### config.mk
export PLATFORM = ihp-sg13g2
export DESIGN_NAME = drm_sdp_port_arbiter
export DESIGN_NICKNAME = d
export VERILOG_FILES = /design/src/rtl/drm_arb_pkg.sv /design/src/rtl/drm_rr_arbiter.sv /design/src/rtl/drm_sdp_port_arbiter.sv
export SDC_FILE = /design/constraint.sdc
export NUM_CORES = 1
export LEC_CHECK = 0
export BUFFER_PORTS_ARGS = -buffer_cell sg13g2_buf_2
export CAP_MARGIN = 25
export CORE_UTILIZATION = 53
export CTS_CLUSTER_DIAMETER = 100
export CTS_CLUSTER_SIZE = 5
export DETAILED_ROUTE_END_ITERATION = 16
export GPL_TIMING_DRIVEN = 1
export PLACE_DENSITY = 0.92
export SKIP_LAST_GASP = 1
export SLEW_MARGIN = 10
export SYNTH_ARGS = -nofsm -noshare
export SYNTH_HDL_FRONTEND = slang
export SYNTH_SLANG_ARGS = --single-unit
### constraint.sdc
create_clock -name clk -period 1.5 [get_ports clk]
set_input_delay 0.375 -clock clk [delete_from_list [all_inputs] [get_ports clk]]
set_output_delay 0.375 -clock clk [all_outputs]
set_load 0.005 [all_outputs]
### src/rtl/drm_arb_pkg.sv
// Shared types and helpers for the DRM simple-dual-port arbiter.
// Holds the FSM state encoding, the read-tag struct and latency/ID-width helpers.
package drm_arb_pkg;

   localparam int MAX_REQ  = 8;
   localparam int MAX_ID_W = 3;

   typedef enum logic {
      S_INIT = 1'b0,
      S_RUN  = 1'b1
   } state_t;

   // Read tag travelling alongside the RAM read latency
   typedef struct packed {
      logic                valid;
      logic [MAX_ID_W-1:0] id;
   } tag_t;

   // RD_LAT = 1 + OUTPUT_REG
   function automatic int arb_rd_lat(input int output_reg);
      return 1 + output_reg;
   endfunction

   // ID_W = clog2(NUM_REQ), at least one bit
   function automatic int arb_id_w(input int num_req);
      return (num_req <= 2) ? 1 : $clog2(num_req);
   endfunction

endpackage

### src/rtl/drm_rr_arbiter.sv
// Round-robin arbiter: grants the first request at or after ptr, wrapping.
// Ports: req (per requester), ptr (start index) -> grant (one-hot/zero), grant_idx.
module drm_rr_arbiter #(
   parameter int NUM_REQ = 2,
   parameter int ID_W    = 1
) (
   input  logic [NUM_REQ-1:0] req,
   input  logic [ID_W-1:0]    ptr,
   output logic [NUM_REQ-1:0] grant,
   output logic [ID_W-1:0]    grant_idx
);

   // Scan downward from ptr+NUM_REQ-1 so the nearest request at/after ptr wins.
   always_comb begin
      grant     = '0;
      grant_idx = '0;
      for (int p = 0; p < NUM_REQ; p++) begin
         if (ptr == ID_W'(p)) begin
            for (int k = NUM_REQ - 1; k >= 0; k--) begin
               if (req[(p + k) % NUM_REQ]) begin
                  grant                    = '0;
                  grant[(p + k) % NUM_REQ] = 1'b1;
                  grant_idx                = ID_W'((p + k) % NUM_REQ);
               end
            end
         end
      end
   end

endmodule

### src/rtl/drm_sdp_port_arbiter.sv
// Shares one simple-dual-port DRM RAM between NUM_REQ requesters with
// independent round-robin arbitration on the write and read ports.
// Ports: wr_*/rd_* packed per-requester requests with valid/ready, rsp_valid
// (one-hot pulse) + rsp_data, init_done, ram_* to/from the RAM instance.
// Option: DRM_ARB_COLLISION_STALL_EN withholds a read whose address equals
// the same-cycle write address, so the read returns the new data.
module drm_sdp_port_arbiter
   import drm_arb_pkg::*;
#(
   parameter int NUM_REQ      = 2,
   parameter int ADDR_WIDTH   = 7,
   parameter int DATA_WIDTH   = 8,
   parameter int BE_WIDTH     = 1,
   parameter int OUTPUT_REG   = 0,
   parameter int CLEAR_ON_RST = 1
) (
   input  logic                          clk,
   input  logic                          rst,
   input  logic [NUM_REQ-1:0]            wr_valid,
   output logic [NUM_REQ-1:0]            wr_ready,
   input  logic [NUM_REQ*ADDR_WIDTH-1:0] wr_addr,
   input  logic [NUM_REQ*DATA_WIDTH-1:0] wr_data,
   input  logic [NUM_REQ*BE_WIDTH-1:0]   wr_byte_en,
   input  logic [NUM_REQ-1:0]            rd_valid,
   output logic [NUM_REQ-1:0]            rd_ready,
   input  logic [NUM_REQ*ADDR_WIDTH-1:0] rd_addr,
   output logic [NUM_REQ-1:0]            rsp_valid,
   output logic [DATA_WIDTH-1:0]         rsp_data,
   output logic                          init_done,
   output logic                          ram_wr_en,
   output logic [ADDR_WIDTH-1:0]         ram_wr_addr,
   output logic [DATA_WIDTH-1:0]         ram_wr_data,
   output logic [BE_WIDTH-1:0]           ram_wr_byte_en,
   output logic [ADDR_WIDTH-1:0]         ram_rd_addr,
   input  logic [DATA_WIDTH-1:0]         ram_rd_data
);

   localparam int RD_LAT = arb_rd_lat(OUTPUT_REG);
   localparam int ID_W   = arb_id_w(NUM_REQ);

   state_t                state;
   logic [ADDR_WIDTH-1:0] clr_cnt;
   logic [ID_W-1:0]       wr_ptr, rd_ptr, wr_idx, rd_idx;
   logic [NUM_REQ-1:0]    wr_gnt, rd_gnt;
   logic                  run, collide, wr_fire, rd_fire;
   logic [ADDR_WIDTH-1:0] wa [NUM_REQ];
   logic [ADDR_WIDTH-1:0] ra [NUM_REQ];
   logic [DATA_WIDTH-1:0] wd [NUM_REQ];
   logic [BE_WIDTH-1:0]   wb [NUM_REQ];
   tag_t                  pipe [RD_LAT];
   tag_t                  tag_in;

   always_comb begin
      for (int i = 0; i < NUM_REQ; i++) begin
         wa[i] = wr_addr[i*ADDR_WIDTH +: ADDR_WIDTH];
         ra[i] = rd_addr[i*ADDR_WIDTH +: ADDR_WIDTH];
         wd[i] = wr_data[i*DATA_WIDTH +: DATA_WIDTH];
         wb[i] = wr_byte_en[i*BE_WIDTH +: BE_WIDTH];
      end
   end

   drm_rr_arbiter #(.NUM_REQ(NUM_REQ), .ID_W(ID_W)) u_wr_arb (
      .req       (wr_valid),
      .ptr       (wr_ptr),
      .grant     (wr_gnt),
      .grant_idx (wr_idx)
   );

   drm_rr_arbiter #(.NUM_REQ(NUM_REQ), .ID_W(ID_W)) u_rd_arb (
      .req       (rd_valid),
      .ptr       (rd_ptr),
      .grant     (rd_gnt),
      .grant_idx (rd_idx)
   );

   // Grants are masked while clearing and while rst is asserted
   assign run = (state == S_RUN) && !rst;

`ifdef DRM_ARB_COLLISION_STALL_EN
   assign collide = (|wr_gnt) && (|rd_gnt) && (wa[wr_idx] == ra[rd_idx]);
`else
   assign collide = 1'b0;
`endif

   assign wr_ready = run ? wr_gnt : '0;
   assign rd_ready = (run && !collide) ? rd_gnt : '0;
   assign wr_fire  = |wr_ready;
   assign rd_fire  = |rd_ready;
   assign rsp_data = ram_rd_data;

   always_comb begin
      tag_in       = '0;
      tag_in.valid = rd_fire;
      tag_in.id    = MAX_ID_W'(rd_idx);
   end

   always_ff @(posedge clk) begin
      if (rst) begin
         state          <= (CLEAR_ON_RST != 0) ? S_INIT : S_RUN;
         init_done      <= (CLEAR_ON_RST == 0);
         clr_cnt        <= '0;
         wr_ptr         <= '0;
         rd_ptr         <= '0;
         ram_wr_en      <= 1'b0;
         ram_wr_addr    <= '0;
         ram_wr_data    <= '0;
         ram_wr_byte_en <= '0;
         ram_rd_addr    <= '0;
         rsp_valid      <= '0;
         for (int i = 0; i < RD_LAT; i++) pipe[i] <= '0;
      end else begin
         // Tag shifts in lockstep with the RAM read latency
         pipe[0] <= tag_in;
         for (int i = 1; i < RD_LAT; i++) pipe[i] <= pipe[i-1];
         rsp_valid <= pipe[RD_LAT-1].valid
                      ? (NUM_REQ'(1) << pipe[RD_LAT-1].id) : '0;
         ram_wr_en <= 1'b0;
         unique case (state)
            S_INIT: begin
               ram_wr_en      <= 1'b1;
               ram_wr_addr    <= clr_cnt;
               ram_wr_data    <= '0;
               ram_wr_byte_en <= '1;
               clr_cnt        <= clr_cnt + 1'b1;
               if (&clr_cnt) begin
                  state     <= S_RUN;
                  init_done <= 1'b1;
               end
            end
            S_RUN: begin
               if (wr_fire) begin
                  ram_wr_en      <= 1'b1;
                  ram_wr_addr    <= wa[wr_idx];
                  ram_wr_data    <= wd[wr_idx];
                  ram_wr_byte_en <= wb[wr_idx];
                  wr_ptr <= (wr_idx == ID_W'(NUM_REQ-1)) ? '0 : wr_idx + 1'b1;
               end
               if (rd_fire) begin
                  ram_rd_addr <= ra[rd_idx];
                  rd_ptr <= (rd_idx == ID_W'(NUM_REQ-1)) ? '0 : rd_idx + 1'b1;
               end
            end
         endcase
      end
   end

endmodule

==> flow_summary.toml, run 1 <==
[run_status]
status = "completed"

[clocking]
cts_setup_buffers = 0
clk_pin_slew_ns = 0.04
clock_sinks = 39
cts-resized-gates = 0
root_buffer = "buf_4"
cts_buffers = 9
cts_hold_repair.buffers = 0
clock_latency_ns = 0.23
cts_max_path_buffers = 2
cts_htree_levels = 3
tritoncts = "done"

[timing]
fin_skew_ns = 0.00532
min_period_over_period = 0.899
whs_ns = 0.249
fmax_mhz = 742
timing.final.ws_setup_ns = 0.152
drv_fanout = 0
finalHoldViolCount = 0
timing.final.max_slew_violations = 0
setup_viol = 0
fin_tns_setup_ns = 0
slew_headroom = 0.900
worst_slew_pin_slew_ns = 0.251
layout_min_cycle_time_ns = 1.35
rsz0062_at_grt = "false"

[worst_setup_path]
critPathCaptureType = "primary output"
worstReg2RegEnd = "ram_wr_addr[2]$_SDFFE_PP0P_"
reg2regPathDepth = 5
critPathLaunch = "state$_SDFF_PP0_"
cp_cell_sequence = "inv_2 -> nor2_1 -> and3_1 -> buf_2"
endpoint = "wr_ready[0]"
cp.required_ns = 1.12
critical_path.max_fanout = 7
cpMaxStageDelayCell = "dfrbpq_1"
critical_path_class = "flop to primary output"
cp-start-kind = "flop"
timing.rr.start = "state$_SDFF_PP0_"
worstPathArrival_ns = 0.97
cpPeakStageDelay_ns = 0.30
reg2reg_slack_ns = 0.35

[yosys]
yosys_register_bits = 39
yosys_warnings = 1
syn_area_mm2 = 0.00391
synth.most_common_cell = "a21oi_1"
ys_top_cells_by_area = "dfrbpq_1 49%, a21oi_1 12%, o21ai_1 6.0%"
synth_largest_area_cell = "dfrbpq_1"
seq_area_frac_synth = 0.488
synth_ff_type = "dfrbpq_1"
syn_inst = 246
synth_cell_type_count = 32
netlist.area_leader.share = 0.488
ys_top_cells_by_count = "50 x a21oi_1, 39 x dfrbpq_1, 26 x o21ai_1"
avgSynthCellArea_um2 = 15.9

[grt]
grt-ovfl-total = 0
grt_usage = 0.0825
grt_pass1_vias = 2025
grt_pass1_wl_mm = 13.0
grt_antenna_before_repair = 0
grt_start_max_net_pins = 9

[placed_design]
place_ws_ns = 0.205
place.port_buffers = 82
dpl.hpwl_mm = 7.06
place.gp.congestion = 0.582

[power]
p_total_w = 0.00202
ir_worst_vdd_mv = 2.39
p_seq_frac = 0.706
p_comb_frac = 0.076
swShare = 0.153
clock_power_share = 0.218
switching_power_w = 0.000310
power.density_mw_per_mm2 = 408
leakagePower_nw = 159
internal-power_w = 0.00171

[floorplanning]
placementRows = 22
initial_core_util = 0.551
tap_cells = 0
die_h_um = 121
core_area_mm2 = 0.00711
io_pins = 99
die_x_um = 121
dieArea_mm2 = 0.0146

[drt]
drt-metal2-wl_mm = 4.73
drc = 0
wirelength_mm = 8.54
dr_wl_metal3_mm = 3.57
drt-initial-drc-count = 130
dr_wl_metal4_um = 249
drt-pass1-iter-count = 4
routed.top_layer = "Metal4"
post_drt_wl_per_cell_um = 22.7
postRouteAntennaNets = 0
num_vias = 1998
viasPerCell = 5.30

[flow_run]
cap_violations = 0

[cells_and_area]
final_nets = 438
drive_above_1_share = 0.271
diodes = 0
synthToLayoutAreaGrowth_pct = 26.7

[min_path]
min_from = "pipe[0][0]$_SDFF_PP0_"
min_path_type = "flop to flop"
==> state kept, by name (all words and copies together) (netlist names), 2 cells and up <==
name and count:
ram_wr_data 8, rsp_valid 2, pipe 2, ram_rd_addr 7, ram_wr_addr 7, clr_cnt 7
==> critical path: cells and delay by family (launching register included) <==
kind                   cells  cell delay (ns)
and+or+nand+nor            2             0.29
DFF                        1             0.30
buffers and inverters      2             0.16
==> worst min-delay path by stage <==
stage	endpoint	cells past startpoint
after floorplan	rsp_valid[0]$_SDFF_PP0_	1
after global placement	rsp_valid[0]$_SDFF_PP0_	1
after detailed placement	rsp_valid[0]$_SDFF_PP0_	1
after CTS	rsp_valid[0]$_SDFF_PP0_	1
after global routing	rsp_valid[0]$_SDFF_PP0_	1
final	rsp_valid[0]$_SDFF_PP0_	1
==> kinds of logic after synthesis <==
family,share of synthesized area
compound gates,0.204
simple gates,0.172
buf+inv,0.102
flops,0.488
xor+xnor,0.0223
mux,0.00927
other cells,0.00185
==> per-layer routing <==
layer,track usage,vias up
Metal5,0,-
Metal4,0.000654,0
Metal3,0.124,56
Metal2,0.216,859
Metal1,-,1083
==> area by class of cell <==
type                       instances  area (um^2)
fill                             355         2150
sequential                        39         1910
multi-input combinational        163         1600
timing repair buffer             106          920
tie                               39          283
clock buffer                       9          131
inverter                          20          111
clock inverter                     1         5.44
==> power by group through the flow <==
| stage | Sequential (W) | Combinational (W) | Clock (W) |
|---|---|---|---|
| 6_report | 0.00143 | 0.000154 | 0.000440 |
| 5_1_grt | 0.00143 | 0.000171 | 0.000489 |
| 4_1_cts | 0.00143 | 0.000151 | 0.000451 |
| 3_5_place_dp | 0.00144 | 0.000150 | 0 |
| 3_3_place_gp | 0.00144 | 0.000145 | 0 |
| 2_1_floorplan | 0.00144 | 0.0000877 | 0 |
==> stage by stage <==
stage | util | area, um^2 | std cells
6_report | 0.698 | 4960 | 377
5_1_grt | 0.698 | 4960 | 377
4_1_cts | 0.698 | 4960 | 377
3_5_place_dp | 0.679 | 4820 | 367
3_3_place_gp | 0.679 | 4820 | 367
2_1_floorplan | - | 4190 | 284
==> layout by cell type, fill, tap and decap left out, drive strengths merged <==
master and count:
nand3 2, nor2b 2, or2 1, a21o 1, dfrbpq 39, xor2 3, and3 15, nor2 18
nand3b 1, nand4 1, mux2 2, buf 115, o21ai 26, nand2b 4, a22oi 5, xnor2 3
nor3 5, nor4 2, inv 21, and2 10, a21oi 53, nand2 9, tiehi 39
Power figures use the tool's default switching activity.
==> inputs of run 2 (changes only) <==
Settings changed: SETUP_SLACK_MARGIN from default to 0.4.
==> run 2 against run 1 <==
Effect of this change:
- combinational power grew 16%
- via count grew 10%
- utilization grew 4.8 points
- first-iteration DRC count grew 3.1%
- global-route usage is essentially flat
- maximum frequency grew 16%
- routed wire length grew 7.0%
- sequential share of layout area shrank 2.4 points
- critical path depth is the same
- setup slack gained 0.18 ns
- critical path type unchanged
- largest cell class unchanged
- highest routed layer is now Metal5
==> flow_summary.toml, run 2 (same netlist as run 1, synthesis figures left out) <==
[power]
leakagePower_nw = 151
ir_worst_vdd_mv = 7.64
power.density_mw_per_mm2 = 388

[clocking]
clk_pin_slew_ns = 0.04
cts_htree_levels = 3
cts_hold_repair.buffers = 0
cts_buffers = 9
clock_sinks = 39
clock_latency_ns = 0.23
cts_max_path_buffers = 2
tritoncts = "done"
root_buffer = "buf_4"

[cells_and_area]
synthToLayoutAreaGrowth_pct = 35.5
seq_area_mm2 = 0.00192
final_common_cell = "buf_2"
multiInputGateArea_mm2 = 0.00168
mostFrequentLayoutCells = "92 x buf_2, 39 x tiehi, 37 x a21oi_1"
drive_above_1_share = 0.332
final_nets = 462
fillers = 306
diodes = 0
largest_reg_flops = 8
fin_util = 0.746
top_register = "ram_wr_data"

[floorplanning]
placementRows = 22
dieArea_mm2 = 0.0146
tap_cells = 0
die_x_um = 121
io_pins = 99
die_h_um = 121
core_area_mm2 = 0.00711
initial_core_util = 0.551

[drt]
dr_wl_metal4_um = 373
routed.top_layer = "Metal5"
post_drt_wl_per_cell_um = 22.8
wirelength_mm = 9.14
drt-pass1-iter-count = 4
viasPerCell = 5.49
dr_wl_metal3_mm = 3.79
drc = 0
postRouteAntennaNets = 0
drt-initial-drc-count = 134
drt-metal2-wl_mm = 4.96
num_vias = 2200

[grt]
grt_usage = 0.0828
grt_antenna_before_repair = 0
grt_pass1_vias = 2057
grt_start_max_net_pins = 9
grt-ovfl-total = 0
grt_pass1_wl_mm = 13.1

[run_status]
status = "completed"

[worst_setup_path]
cp_cell_sequence = "inv_4 -> nor2_2 -> and3_1 -> buf_2"
cpMaxStageDelayCell = "dfrbpq_2"
worstReg2RegEnd = "ram_rd_addr[5]$_SDFFE_PP0P_"
critPathCaptureType = "primary output"
cp-start-kind = "flop"
reg2reg_slack_ns = 0.38
critical_path_class = "flop to primary output"
cpPeakStageDelay_ns = 0.23
worstPathArrival_ns = 0.79
critical_path.max_fanout = 5
timing.rr.start = "rd_ptr$_SDFFE_PP0P_"
cp.required_ns = 1.12
reg2regPathDepth = 10

[flow_run]
cap_violations = 0

[timing]
fmax_mhz = 857
min_period_over_period = 0.778
drv_fanout = 0
timing.final.max_slew_violations = 0
fin_skew_ns = 0.00503
finalHoldViolCount = 0
setup_viol = 0
fin_tns_setup_ns = 0
rsz0062_at_grt = "true"
worst_slew_pin_slew_ns = 0.198
layout_min_cycle_time_ns = 1.17
slew_headroom = 0.921

[placed_design]
place.port_buffers = 82
dpl.hpwl_mm = 6.81
place.gp.congestion = 0.586

[min_path]
min_from = "pipe[0][0]$_SDFF_PP0_"
whs_endpoint = "rsp_valid[0]$_SDFF_PP0_"
holdPathStages = 1
min_path_type = "flop to flop"
==> run 2: cell types whose count changed in the layout (fill, tap and decap cells not counted), moves of 3 or more <==
cell / previous run / this run
a21oi_1: 50 / 37
buf_2: 83 / 92
dfrbpq_2: 0 / 3
a21oi_2: 3 / 16
dfrbpq_1: 39 / 36
buf_1: 23 / 35
==> run 2: power by group <==
group / internal (W) / switching (W)
Sequential: 0.00142 / 0.00000820
Clock: 0.000222 / 0.000226
Combinational: 0.0000866 / 0.0000919
Total: 0.00173 / 0.000327
==> run 2: area by class of cell <==
type,instances,share of cell area
inverters,20,0.0216
multi-input cells,163,0.317
repair buffers,130,0.221
flip-flops and latches,39,0.361
tie cells,39,0.0534
clock buffers,9,0.0246
clock inverters,1,0.00103
==> run 2: how the worst max path moves through the flow <==
| stage | end | slack, ns | cells after the start | start |
|---|---|---|---|---|
| floorplan | rd_ready[1] | 0.40 | 4 | rd_valid[0] |
| global placement | rd_ready[0] | 0.25 | 5 | rst |
| detailed placement | ram_wr_data[5]$_SDFFE_PP0P_ | 0.23 | 6 | rst |
| CTS | wr_ready[0] | 0.33 | 4 | state$_SDFF_PP0_ |
| global route | wr_ready[0] | 0.28 | 4 | state$_SDFF_PP0_ |
| finish | wr_ready[0] | 0.33 | 4 | state$_SDFF_PP0_ |
==> run 2: layer usage <==
metal / up-vias / GRT usage
Metal2: 979 / 0.213
Metal3: 85 / 0.126
Metal4: 2 / 0.00196
Metal5: - / 0
Metal1: 1134 / -
==> run 2: repair_timing <==
action | CTS | global route
resized for setup | 10 | 26
setup endpoints to repair | 4 | 23
setup buffers | 14 | 10
endpoints found under the hold margin | 0 | 0
pin swaps | 2 | 11
==> run 2: worst max-delay path: cells and delay by family (launching register included) <==
kind                   cells  cell delay (ns)
buffers and inverters      2             0.12
AND/OR/NAND/NOR            2             0.22
flip-flops                 1             0.23
==> run 2: per-stage QoR <==
step | setup slack, ns | total power, W | hold WS (ns) | instance area, um^2 | cells
after floorplan | 0.404 | 0.00153 | 0.228 | 4210 | 284
after global placement | 0.254 | 0.00159 | 0.241 | 4820 | 367
after detailed placement | 0.230 | 0.00159 | 0.250 | 4820 | 367
after CTS | 0.333 | 0.00204 | 0.264 | 5130 | 391
after global routing | 0.284 | 0.00212 | 0.280 | 5300 | 401
final | 0.333 | 0.00205 | 0.282 | 5300 | 401
==> inputs of run 3 (changes only) <==
Settings changed: ABC_AREA from default to 1, CORE_UTILIZATION 53 to 50, PLACE_DENSITY 0.92 to 0.87.
Clock period 1.5 ns to 1.2 ns, I/O delays scaled along.
==> run 3 against run 2 <==
Effect of this change:
- sequential cell count stayed put
- routed wire length is 7.4% higher
- sequential power is 24% higher
==> flow_summary.toml, run 3 <==
[drt]
drt-pass1-iter-count = 4
postRouteAntennaNets = 0
post_drt_wl_per_cell_um = 20.0
num_vias = 2432
drc = 0
viasPerCell = 4.95
drt-initial-drc-count = 201
wirelength_mm = 9.81

[timing]
min_period_over_period = 0.958
timing.final.max_slew_violations = 0
whs_ns = 0.256
slew_headroom = 0.916
fin_skew_ns = 0.0108
setup_viol = 0
finalHoldViolCount = 0
rsz0062_at_grt = "true"
drv_fanout = 0
worst_slew_pin_slew_ns = 0.210
fmax_mhz = 870
layout_min_cycle_time_ns = 1.15

[clocking]
root_buffer = "buf_4"
cts_htree_levels = 3
cts_buffers = 9
clock_latency_ns = 0.23
clk_pin_slew_ns = 0.05
cts_max_path_buffers = 2
tritoncts = "done"
clock_sinks = 39
cts_hold_repair.buffers = 0

[worst_setup_path]
path_buf_inv = 2
critPathCaptureType = "primary output"
cp-start-kind = "flop"
cp_cell_sequence = "nand2_2 -> nand2_2 -> nand2_2 -> inv_2 -> buf_8"
critical_path_class = "flop to primary output"
crit_path_frequent_cell = "nand2_2"
cp.required_ns = 0.90
cpMaxStageDelayCell = "dfrbpq_2"
cp_top_family = "simple AND/OR/NAND/NOR gates"
worstPathArrival_ns = 0.85
cpPeakStageDelay_ns = 0.22
critical_path.max_fanout = 6

[flow_run]
cap_violations = 0

[cells_and_area]
stdcell_area_mm2 = 0.00590
drive_above_1_share = 0.367
layoutNonFillerInstCount = 491
final_nets = 552
final_common_cell = "buf_2"
top_register = "ram_wr_data"
fin_util = 0.768
diodes = 0
mostFrequentLayoutCells = "93 x buf_2, 59 x nand2_1, 59 x buf_1"
synthToLayoutAreaGrowth_pct = 49.2
multiInputGateArea_mm2 = 0.00172
fillers = 306
seq_area_mm2 = 0.00193
largest_reg_flops = 8

[yosys]
netlist.area_leader.share = 0.483
seq_area_frac_synth = 0.483
ys_top_cells_by_count = "77 x nand2_1, 53 x inv_1, 39 x dfrbpq_1"
avgSynthCellArea_um2 = 13.2
synth.most_common_cell = "nand2_1"
yosys_warnings = 1
synth_comb_area_leader = "simple AND/OR/NAND/NOR gates"
ys_top_cells_by_area = "dfrbpq_1 48%, nand2_1 14%, inv_1 7.3%"
yosys_register_bits = 39
synth_cell_type_count = 23
synth-compound-area-share = 0.0891
synth_mux_area_frac = 0
synthSimpleGateAreaFrac = 0.309
synth_largest_area_cell = "dfrbpq_1"
synth_ff_type = "dfrbpq_1"
synthXorXnorAreaFrac = 0
syn_area_mm2 = 0.00395
syn_inst = 299

[power]
p_total_w = 0.00254
power.density_mw_per_mm2 = 430
p_seq_frac = 0.702
internal-power_w = 0.00214
switching_power_w = 0.000397
swShare = 0.157
clock_power_share = 0.221
ir_worst_vdd_mv = 6.92
p_comb_frac = 0.077
leakagePower_nw = 159

[placed_design]
place_area_mm2 = 0.00499
dpl.hpwl_mm = 6.94
place.gp.congestion = 0.594
place_inst = 420
place.port_buffers = 82

[min_path]
min_path_type = "flop to flop"

[grt]
grt-ovfl-total = 0
grt_start_max_net_pins = 9
grt_usage = 0.0830
grt_pass1_vias = 2397
grt_pass1_wl_mm = 14.4
grt_antenna_before_repair = 0

[floorplanning]
die_x_um = 124
initial_core_util = 0.515
core_area_mm2 = 0.00768
io_pins = 99
dieArea_mm2 = 0.0154
placementRows = 23
die_h_um = 124
tap_cells = 0

[run_status]
status = "completed"
==> run 3: cell type report <==
cell class | count | area share
Clock buffer | 9 | 0.0222
Inverter | 55 | 0.0563
Clock inverter | 1 | 0.000923
Sequential cell | 39 | 0.327
Tie cell | 39 | 0.0480
Timing Repair Buffer | 161 | 0.254
Multi-Input combinational cell | 187 | 0.292
==> run 3: path summary, 6_finish.rpt <==
| path | end | slack [ns] | cells after the start | from |
|---|---|---|---|---|
| setup / recovery | wr_ready[1] | 0.05 | 5 | wr_ptr$_SDFFE_PP0P_ |
| hold / removal | rsp_valid[0]$_SDFF_PP0_ | 0.26 | 1 | pipe[0][0]$_SDFF_PP0_ |
| setup reg to reg | ram_wr_addr[3]$_SDFFE_PP0P_ | 0.07 | 12 | state$_SDFF_PP0_ |
| hold reg to reg | rsp_valid[0]$_SDFF_PP0_ | 0.26 | 1 | pipe[0][0]$_SDFF_PP0_ |
==> run 3: cells by family (layout without fill, tap and decap cells) <==
kind of cell	after synthesis	count (layout)
buffers and inverters	72	226
DFF	39	39
other	1	39
AOI/OAI and AO/OA	37	37
and+or+nand+nor	150	150
==> run 3: power groups by stage <==
stage | Clock (W) | Combinational, W | Sequential [W]
2_1_floorplan | 0 | 0.0000962 | 0.00180
3_3_place_gp | 0 | 0.000164 | 0.00180
3_5_place_dp | 0 | 0.000168 | 0.00180
4_1_cts | 0.000576 | 0.000178 | 0.00178
5_1_grt | 0.000621 | 0.000216 | 0.00178
6_report | 0.000561 | 0.000195 | 0.00178
==> run 3: metrics by stage <==
step                      setup WS [ns]  setup TNS (ns)
after global placement           0.0886               0
after detailed placement         0.0308               0
final                            0.0509               0
after global routing            -0.0371          -0.146
after floorplan                   0.239               0
after CTS                        0.0825               0
==> run 3: timing repair <==
action / in CTS / in global routing
setup endpoints to repair: 59 / 67
setup buffers: 40 / 21
gates resized for setup: 29 / 39
pin swaps: 12 / 16
gates cloned: 0 / 0
==> run 3: routing by layer <==
| layer | up-vias | wire [um] | global-route usage |
|---|---|---|---|
| Metal5 | - | 0 | 0 |
| Metal4 | 0 | 468 | 0.00523 |
| Metal3 | 80 | 4330 | 0.135 |
| Metal2 | 1057 | 5020 | 0.200 |
| Metal1 | 1295 | - | - |
